[src/rtl/mem_stage_ctrl.sv]
// mem_stage_ctrl: sequences load/store/clear requests onto a registered-output RAM
module mem_stage_ctrl #(
  parameter int n  = 2,
  parameter int m  = 8,
  parameter int CW = 8
) (
  input  logic          clk,
  input  logic          clr,
  input  logic          req_valid,
  output logic          req_ready,
  input  logic [1:0]    req_op,
  input  logic [n-1:0]  req_addr,
  input  logic [m-1:0]  req_wdata,
  output logic          rsp_valid,
  input  logic          rsp_ready,
  output logic [1:0]    rsp_op,
  output logic [m-1:0]  rsp_rdata,
  output logic          rsp_err,
  output logic [CW-1:0] access_cnt,
  output logic          mem_ce,
  output logic          mem_rw,
  output logic          mem_clr_n,
  output logic [n-1:0]  mem_mar,
  output logic [m-1:0]  mem_din,
  input  logic [m-1:0]  mem_dout
);
  localparam logic [1:0] IDLE = 2'd0, ISSUE = 2'd1, CAPTURE = 2'd2, RESP = 2'd3;
  localparam logic [1:0] OP_LOAD = 2'b00, OP_STORE = 2'b01, OP_CLEAR = 2'b10;
  logic [1:0] state;
  // Moore controller: every output is a register; rsp_op doubles as the latched opcode
  always_ff @(posedge clk or posedge clr)
    if (clr) begin
      state      <= IDLE;
      req_ready  <= 1'b1;
      rsp_valid  <= 1'b0;
      rsp_op     <= '0;
      rsp_rdata  <= '0;
      rsp_err    <= 1'b0;
      access_cnt <= '0;
      mem_ce     <= 1'b0;
      mem_rw     <= 1'b1;
      mem_clr_n  <= 1'b1;
      mem_mar    <= '0;
      mem_din    <= '0;
    end else begin
      case (state)
        IDLE: if (req_valid) begin
          req_ready <= 1'b0;
          rsp_op    <= req_op;
          rsp_rdata <= '0;
          rsp_err   <= &req_op;
          if (&req_op) begin
            state     <= RESP;
            rsp_valid <= 1'b1;
          end else begin
            state     <= ISSUE;
            mem_ce    <= 1'b1;
            mem_mar   <= req_addr;
            mem_rw    <= req_op != OP_STORE;
            mem_clr_n <= req_op != OP_CLEAR;
            mem_din   <= req_op == OP_STORE ? req_wdata : '0;
          end
        end
        ISSUE: if (rsp_op == OP_LOAD) state <= CAPTURE;
        else begin
          state     <= RESP;
          rsp_valid <= 1'b1;
          mem_ce    <= 1'b0;
          mem_rw    <= 1'b1;
          mem_clr_n <= 1'b1;
          mem_mar   <= '0;
          mem_din   <= '0;
        end
        CAPTURE: begin
          state     <= RESP;
          rsp_valid <= 1'b1;
          rsp_rdata <= mem_dout;
          mem_ce    <= 1'b0;
          mem_rw    <= 1'b1;
          mem_mar   <= '0;
        end
        default: if (rsp_ready) begin
          state     <= IDLE;
          rsp_valid <= 1'b0;
          req_ready <= 1'b1;
          if (!rsp_err && !(&access_cnt)) access_cnt <= access_cnt + 1'b1;
        end
      endcase
    end
endmodule

[config.mk]
export PLATFORM = asap7
export DESIGN_NAME = mem_stage_ctrl
export DESIGN_NICKNAME = d
export VERILOG_FILES = /design/src/rtl/mem_stage_ctrl.sv
export SDC_FILE = /design/constraint.sdc
export NUM_CORES = 1
export LEC_CHECK = 0
export ABC_CLOCK_PERIOD_IN_PS = 250
export BUFFER_PORTS_ARGS = -buffer_cell BUFx2_ASAP7_75t_R
export CAP_MARGIN = 20
export CORE_MARGIN = 1
export CORE_UTILIZATION = 35
export CORNER = BC
export CTS_CLUSTER_DIAMETER = 8
export DETAILED_ROUTE_END_ITERATION = 7
export PLACE_DENSITY = 0.66
export SLEW_MARGIN = 40
export SYNTH_ARGS = -nofsm -noshare
export SYNTH_HDL_FRONTEND = slang
export SYNTH_SLANG_ARGS = --single-unit
[constraint.sdc]
# times in ps, capacitances in fF
create_clock -name clk -period 250 [get_ports clk]
set_input_delay 12.5 -clock clk [delete_from_list [all_inputs] [get_ports clk]]
set_output_delay 12.5 -clock clk [all_outputs]
set_load 2 [all_outputs]
==> run summary, run 1 <==
outcome: complete, no violations
io pins: 58
H-tree depth: 2
final WL: 494 µm
Clock Path Buffers: 2
CP Data Required Time: 276 ps
reg2reg end: mem_din[1]$_DFFE_PP0P_
Antenna Nets Post-Route: 0
final setup fails: 0
Final #Nets: 316
worst r2r src: state[1]$_DFFE_PP0P_
hold path start: req_addr[0]
top-area cell type share of the netlist area: 56.3%
DR iter-0 viols: 38
synthesized instance count: 156
share of cells above drive strength 1: 45.4%
PortBufs: 57
maximum VDD drop: 4.49 mV
clock skew: 3.98 ps
R2R cell count: 5
worst setup path class: register to register
Setup TNS: 0 ps
Place WS: 58.2 ps
max cap viols: 0
CTS Sinks: 36
M4 routed WL: 39 µm
clock period minus worst slack: 197 ps
DRT Pass-1 Iters: 2
CTS root buf: BUFx2
vias in the first global route: 1,859
pin slew with the least headroom to its limit: 84.2 ps
static leakage: 16.3 nW
Diodes inserted: 0
M3 wire length: 233 µm
die width: 10.3 µm
uppermost layer routed: M5
routed wire length per instance: 1.40 µm
first-pass GRT wire length: 809 µm
Syn Area/Cell: 0.156 µm²
largest area contributor in the netlist: DFFASRHQNx1
CP Launch Type: register
P&R area growth vs syn: 44.7%
Crit path arrival time: 223 ps
Fill cells: 371
total gr overflow: 0
CP Launch Point: state[1]$_DFFE_PP0P_
count leader, synth: INVx1
Core Area: 66.9 µm²
vias post-DR: 1,911
largest net degree at the start of global routing: 37
final slew viol count: 0
Core Rows: 30
vias per inst: 5.41
RSZ-0062 raised after global routing: no
critical-path maximum fanout: 9
pwr dens: 26,100 nW/µm²
PostCTS Resize Cnt: 0
Relative slew margins: 73.7%
initial core utilization: 36.3%
Mapped Area: 24.3 µm²
die area: 107 µm²
Worst Setup End Kind: register
DRC: 0
DIE HEIGHT: 10.3 µm
gr usage total: 5.85%
period utilization: 78.9%
Post-synth top flop: DFFASRHQNx1
synth unique cells: 33
placed cell area: 31.6 µm²
number of synthesized register bits: 36
number of synthesis warnings: 1
setup slack, reg-to-reg: 53 ps
M2 Wirelength: 187 µm
Hold Crit Class: input pin to register
clock-pin slew on the worst setup and hold paths: 26 ps
crit path capture: mem_din[1]$_DFFE_PP0P_
Area contributors post-synth: DFFASRHQNx1, INVx1, AO22x2, AO32x1, OA21x2
CTS tree: done
post-route cell area: 35.1 µm²
later-pin clock latency in the skew report: 38 ps
post-synthesis sequential area ratio: 56.3%
final RePlAce weighted congestion: 0.519
# Post-CTS Setup Buffers: 0
Async SR Flop Fraction: 100%
Fmax achieved: 5070 MHz
Setup WS post-layout: 52.7 ps
HPWL Detailed: 368 µm
CTS buffer count: 5
hold slack: 2.12 ps
count of final hold-check violations: 0
top post-synthesis cells by count: INVx1, DFFASRHQNx1, AO32x1, AO22x2
-- kinds of logic after synthesis --
kind of cell    after synthesis  synth area share (%)
simple gates                 32                  13.8
buf+inv                      50                  10.1
xor+xnor                      5                  3.43
other cells                   1                 0.180
compound gates               32                  16.2
flops                        36                  56.3
-- state kept, by name, summed over array words and instances, names as in the netlist, 2 cells and up --
register,flops
rsp_rdata,8
mem_din,8
access_cnt,8
rsp_op,2
state,2
mem_mar,2
-- report_power, final --
group,leakage (nW),internal [mW],switching (mW)
clock network,0.538,0.0611,0.0713
logic,11.7,0.200,0.217
registers,4.11,0.304,0.0647
-- worst max-delay path: stages, from the launching register on --
cell and delay [ps]:
DFFASRHQNx1 66, BUFx3 25, NAND3x1 14, INVx2 16, AND3x1 39, AO22x2 21
-- metal layers --
layer	track usage [%]	vias to the layer above
M1	-	748
M7	0	-
M2	12.0	1026
M4	2.17	37
M6	0	0
M5	3.54	0
M3	11.1	100
-- timing repair --
action                                 4_1_cts  5_1_grt
endpoints found under the hold margin       25        2
hold buffers                                36        2
setup endpoints to repair                    0        0
-- worst min path at each step --
stage | cells past startpoint | slack (ps) | endpoint
floorplan | 1 | 14 | mem_din[0]$_DFFE_PP0P_
global placement | 2 | 26 | mem_din[5]$_DFFE_PP0P_
detailed placement | 2 | 26 | mem_din[7]$_DFFE_PP0P_
CTS | 3 | 0.6 | rsp_op[0]$_DFFE_PP0P_
global route | 3 | 0.3 | mem_mar[0]$_DFFE_PP0P_
finish | 3 | 2 | mem_mar[0]$_DFFE_PP0P_
-- per-stage QoR --
step	total power, mW	util (%)	cells
global route	0.953	52.4	353
floorplan	0.669	-	191
finish	0.917	52.4	353
global placement	0.781	47.2	307
CTS	0.924	52.2	351
detailed placement	0.783	47.2	307
-- final cells by class --
class / count / area, µm² / share of cell area (%)
clock buffers: 7 / 0.671 / 1.91
repair buffers: 98 / 7.19 / 20.5
tie cells: 36 / 1.57 / 4.49
inverters: 46 / 2.07 / 5.90
well taps: 60 / 1.75 / 4.99
flip-flops and latches: 36 / 13.6 / 38.9
clock inverters: 1 / 0.0729 / 0.208
multi-input cells: 69 / 8.12 / 23.1
-- layout by cell type, fill, tap and decap left out, types with 4 or more instances in the layout --
master	n
TIEHIx1	36
AND3x1	5
NOR2x1	4
BUFx2	101
INVx1	43
OA21x2	5
NAND2x1	4
AO32x1	10
AO22x2	8
DFFASRHQNx1	36
OR4x1	5
(Power assumes the default switching activity.)
==> run 2: changes to the inputs <==
--- a/config.mk
+++ b/config.mk
@@ -5,7 +5,7 @@
 export SDC_FILE = /design/constraint.sdc
 export NUM_CORES = 1
 export LEC_CHECK = 0
-export ABC_CLOCK_PERIOD_IN_PS = 250
+export ABC_CLOCK_PERIOD_IN_PS = 180
 export BUFFER_PORTS_ARGS = -buffer_cell BUFx2_ASAP7_75t_R
 export CAP_MARGIN = 20
 export CORE_MARGIN = 1
@@ -13,7 +13,7 @@
 export CORNER = BC
 export CTS_CLUSTER_DIAMETER = 8
 export DETAILED_ROUTE_END_ITERATION = 7
-export PLACE_DENSITY = 0.66
+export PLACE_DENSITY = 0.68
 export SLEW_MARGIN = 40
 export SYNTH_ARGS = -nofsm -noshare
 export SYNTH_HDL_FRONTEND = slang
==> constraint.sdc (replaced) <==
# times in ps, capacitances in fF
create_clock -name clk -period 180 [get_ports clk]
set_input_delay 9 -clock clk [delete_from_list [all_inputs] [get_ports clk]]
set_output_delay 9 -clock clk [all_outputs]
set_load 2 [all_outputs]
==> run summary, run 2 (synthesis results as in run 1) <==
CP Launch Type: register
total gr overflow: 0
vias post-DR: 1,943
Non-Filler Instances: 365
HPWL Detailed: 387 µm
Setup WS post-layout: 6.31 ps
clock skew: 3.88 ps
die width: 10.3 µm
share of cells above drive strength 1: 47.5%
DRC: 0
vias in the first global route: 1,947
post-route cell area: 36.2 µm²
CP Cell Sequence: BUFx6f, INVx3, OR4x2, NAND3x2, AO22x2
DRT Pass-1 Iters: 4
Clock Path Buffers: 2
CTS buffer count: 5
Core Rows: 30
first-pass GRT wire length: 848 µm
commonest non-fill, non-tap cells in the layout: BUFx2, INVx1, DFFASRHQNx1, TIEHIx1, AO32x1
Antenna Nets Post-Route: 0
DIE HEIGHT: 10.3 µm
biggest regs: access_cnt (8), mem_din (8), rsp_rdata (8)
pin slew with the least headroom to its limit: 87.8 ps
clock period minus worst slack: 174 ps
CP Data Required Time: 206 ps
die area: 107 µm²
Diodes inserted: 0
Cells after DPL: 314
later-pin clock latency in the skew report: 38 ps
max cap viols: 0
maximum VDD drop: 6.38 mV
final slew viol count: 0
Relative slew margins: 72.6%
Fmax achieved: 5760 MHz
outcome: complete, no violations
Core Area: 66.9 µm²
worst setup path class: register to register
critical-path maximum fanout: 9
period utilization: 96.5%
static leakage: 17.2 nW
Place WS: 7.03 ps
CTS tree: done
final WL: 511 µm
Worst Setup End Kind: register
H-tree depth: 2
P&R area growth vs syn: 49.4%
largest net degree at the start of global routing: 16
slowest stage delay, CP: 45 ps
count of final hold-check violations: 0
initial core utilization: 36.3%
final RePlAce weighted congestion: 0.522
clock-pin slew on the worst setup and hold paths: 26 ps
Setup TNS: 0 ps
gr usage total: 6.12%
DR iter-0 viols: 22
pwr dens: 36,800 nW/µm²
Hold Crit Class: input pin to register
placed cell area: 32.3 µm²
routed wire length per instance: 1.40 µm
commonest non-fill, non-tap cell in the layout: BUFx2
Crit path arrival time: 199 ps
slowest CP cell: DFFASRHQNx1
PostCTS Resize Cnt: 0
Final #Nets: 328
CTS Sinks: 36
vias per inst: 5.32
io pins: 58
hold slack: 1.54 ps
RSZ-0062 raised after global routing: no
PortBufs: 57
CTS root buf: BUFx2
final setup fails: 0
setup slack, reg-to-reg: 6 ps
-- run 2: cell types whose count changed in the layout (fill, tap and decap cells not counted) --
cell / before / now
BUFx2: 101 / 104
BUFx12: 1 / 0
BUFx6f: 0 / 2
BUFx3: 3 / 9
BUFx8: 0 / 2
-- run 2: report_power, final --
part           switching (mW)  internal, mW  total, mW  leakage [nW]
Combinational           0.347         0.318      0.665          12.6
Clock                   0.100        0.0903      0.190         0.571
Sequential             0.0563         0.422      0.479          4.11
Total                   0.503         0.831       1.33          17.2
-- run 2: cell type report --
cell class	instances	area (µm²)
Clock buffer	7	0.714
Clock inverter	1	0.0729
Fill cell	371	30.7
Inverter	46	2.07
Multi-Input combinational cell	69	8.12
Sequential cell	36	13.6
Tap cell	60	1.75
Tie cell	36	1.57
Timing Repair Buffer	110	8.30
-- run 2: repair_timing --
| action | 4_1_cts | 5_1_grt |
|---|---|---|
| hold buffers | 41 | 1 |
| endpoints found under the setup margin | 0 | 5 |
| setup buffers | 0 | 1 |
| hold endpoints to repair | 35 | 1 |
-- run 2: stage by stage --
step,power (mW),util [%]
after floorplan,0.929,-
after global placement,1.12,48.2
after detailed placement,1.13,48.2
after CTS,1.33,53.8
after global routing,1.38,54.2
final,1.33,54.2
-- run 2: worst paths after layout --
kind                                      startpoint  depth (start not counted)                   endpoint
max                             state[1]$_DFFE_PP0P_                          5     mem_din[4]$_DFFE_PP0P_
min                                        req_valid                          3      req_ready$_DFFE_PP1P_
max reg2reg                     state[1]$_DFFE_PP0P_                          5     mem_din[4]$_DFFE_PP0P_
min reg2reg                access_cnt[7]$_DFFE_PP0P_                          1  access_cnt[7]$_DFFE_PP0P_
max in group asynchronous                        clr                          5       state[1]$_DFFE_PP0P_
min in group asynchronous                        clr                          4     mem_din[5]$_DFFE_PP0P_
-- run 2: metal layers --
layer | global-route usage, % | wire [µm] | vias to the layer above
M1 | - | - | 772
M2 | 12.2 | 193 | 1035
M3 | 12.2 | 253 | 97
M4 | 2.43 | 31 | 39
M5 | 3.15 | 33 | 0
M6 | 0 | 0 | 0
M7 | 0 | 0 | -
-- run 2: critical path, delay by kind of cell, from the launching register on --
family          cells  cell delay, ps
flops               1              45
buf+inv             2              25
simple gates        2              67
compound gates      1              23
==> run 3: changes to the inputs <==
--- a/config.mk
+++ b/config.mk
@@ -14,7 +14,8 @@
 export CTS_CLUSTER_DIAMETER = 8
 export DETAILED_ROUTE_END_ITERATION = 7
 export PLACE_DENSITY = 0.68
-export SLEW_MARGIN = 40
+export SETUP_SLACK_MARGIN = 10.0
+export SLEW_MARGIN = 20
 export SYNTH_ARGS = -nofsm -noshare
 export SYNTH_HDL_FRONTEND = slang
 export SYNTH_SLANG_ARGS = --single-unit
==> run summary, run 3 (synthesis results as in run 1) <==
critical-path maximum fanout: 6
maximum VDD drop: 6.82 mV
period utilization: 94.6%
vias in the first global route: 1,971
clock period minus worst slack: 170 ps
Int Power: 0.903 mW
Crit path arrival time: 195 ps
final setup fails: 0
R2R cell count: 5
share of cells above drive strength 1: 50.8%
gr usage total: 6.19%
combinational share of power: 53.1%
M4 routed WL: 35 µm
commonest non-fill, non-tap cell in the layout: BUFx2
crit path capture: access_cnt[5]$_DFFE_PP0P_
CTS buffer count: 5
hold slack: 1.85 ps
P_sw: 0.533 mW
final WL: 541 µm
CP Launch Point: state[0]$_DFFE_PP0P_
biggest regs: access_cnt (8), mem_din (8), rsp_rdata (8)
clock network fraction of total power: 13.3%
io pins: 58
DRT Pass-1 Iters: 4
CTS root buf: BUFx2
DR iter-0 viols: 20
Diodes inserted: 0
M3 wire length: 271 µm
initial core utilization: 36.3%
die area: 107 µm²
pin slew with the least headroom to its limit: 89.2 ps
clock-pin slew on the worst setup and hold paths: 26 ps
RSZ-0062 raised after global routing: yes
final RePlAce weighted congestion: 0.522
M4 Usage GRT: 2.43%
Fmax achieved: 5880 MHz
HPWL Detailed: 387 µm
setup slack, reg-to-reg: 10 ps
M3 GRT Util: 12.4%
pwr dens: 37,900 nW/µm²
static leakage: 18.6 nW
max cap viols: 0
outcome: complete, no violations
CTS Sinks: 36
DIE HEIGHT: 10.3 µm
Clock Path Buffers: 2
sw frac: 37.1%
Worst Setup End Kind: register
Most Crowded Layer GR: M3
Setup TNS: 0 ps
Fill cells: 367
PortBufs: 57
count of final hold-check violations: 0
P&R area growth vs syn: 56.1%
Final #Nets: 344
vias per inst: 5.40
die width: 10.3 µm
DRC: 0
Hold Crit Class: input pin to register
Core Area: 66.9 µm²
routed wire length per instance: 1.42 µm
CP Data Required Time: 205 ps
worst setup path class: register to register
CTS tree: done
final slew viol count: 0
Core Rows: 30
later-pin clock latency in the skew report: 38 ps
Relative slew margins: 72.1%
commonest non-fill, non-tap cells in the layout: BUFx2, INVx1, DFFASRHQNx1, TIEHIx1, BUFx3
Antenna Nets Post-Route: 0
total gr overflow: 0
first-pass GRT wire length: 859 µm
largest net degree at the start of global routing: 16
CP Launch Type: register
Sequential Power Share: 33.6%
vias post-DR: 2,057
clock skew: 3.89 ps
M2 Wirelength: 199 µm
worst r2r src: state[0]$_DFFE_PP0P_
reg2reg end: access_cnt[5]$_DFFE_PP0P_
GRT M2 Usage: 12.3%
H-tree depth: 2
run 3: changes by cell type in the layout (fill, tap and decap cells not counted):
cell	before	now
AND3x1	5	4
AND3x2	0	1
BUFx3	9	25
BUFx6f	2	1
NAND3x2	1	2
NOR2x1	4	3
NOR2x2	0	1
run 3: per-layer routing:
metal	part of all wire (%)	vias up
M1	-	805
M2	37	1105
M3	50	109
M4	6.5	38
M5	6.3	0
M6	0	0
M7	0	-
run 3: what timing repair did:
item                                    4_1_cts  5_1_grt
endpoints found under the setup margin       10       11
pin swaps                                     1       12
gates cloned                                  0        1
hold endpoints to repair                     35        1
gates resized for setup                       0        3
hold buffers                                 41        1
setup buffers                                 4       12
run 3: final cells by class:
type	count	area [µm²]	area share, %
repair buffers	125	9.55	25.2
tie cells	36	1.57	4.16
clock buffers	7	0.714	1.89
well taps	60	1.75	4.62
inverters	46	2.07	5.47
clock inverters	1	0.0729	0.193
multi-input cells	70	8.49	22.4
flip-flops and latches	36	13.6	36.0
run 3: how the worst min path moves through the flow:
stage | from | endpoint | slack, ps | cells after the start
floorplan | req_wdata[0] | mem_din[0]$_DFFE_PP0P_ | 11 | 1
global placement | req_wdata[7] | mem_din[7]$_DFFE_PP0P_ | 23 | 2
detailed placement | req_wdata[1] | mem_din[1]$_DFFE_PP0P_ | 23 | 2
CTS | rsp_ready | req_ready$_DFFE_PP1P_ | 0.06 | 3
global route | req_valid | req_ready$_DFFE_PP1P_ | 1 | 3
finish | req_valid | req_ready$_DFFE_PP1P_ | 2 | 3
run 3: per-stage QoR:
step / utilization (%) / total power, mW / cell area [µm²] / instances / setup WS (ps)
floorplan: - / 0.929 / 25.8 / 191 / 13.0
finish: 56.6 / 1.44 / 37.9 / 381 / 9.79
global route: 56.6 / 1.49 / 37.9 / 381 / 6.79
global placement: 48.2 / 1.12 / 32.3 / 314 / 10.1
detailed placement: 48.2 / 1.13 / 32.3 / 314 / 7.03
CTS: 54.4 / 1.35 / 36.4 / 367 / 7.93
run 3: critical path, stage by stage (launching register included):
cell and delay, ps:
DFFASRHQNx1 58, BUFx3 22, NOR2x2 9, AND3x1 21
AND3x1 22, XNOR2x2 22
run 3: power by group through the flow:
stage                     Sequential [mW]  Clock, mW  Combinational [mW]
after floorplan                     0.492          0               0.437
after global placement              0.493          0               0.627
after detailed placement            0.495          0               0.632
after CTS                           0.483      0.193               0.676
after global routing                0.487      0.201               0.798
final                               0.482      0.191               0.763
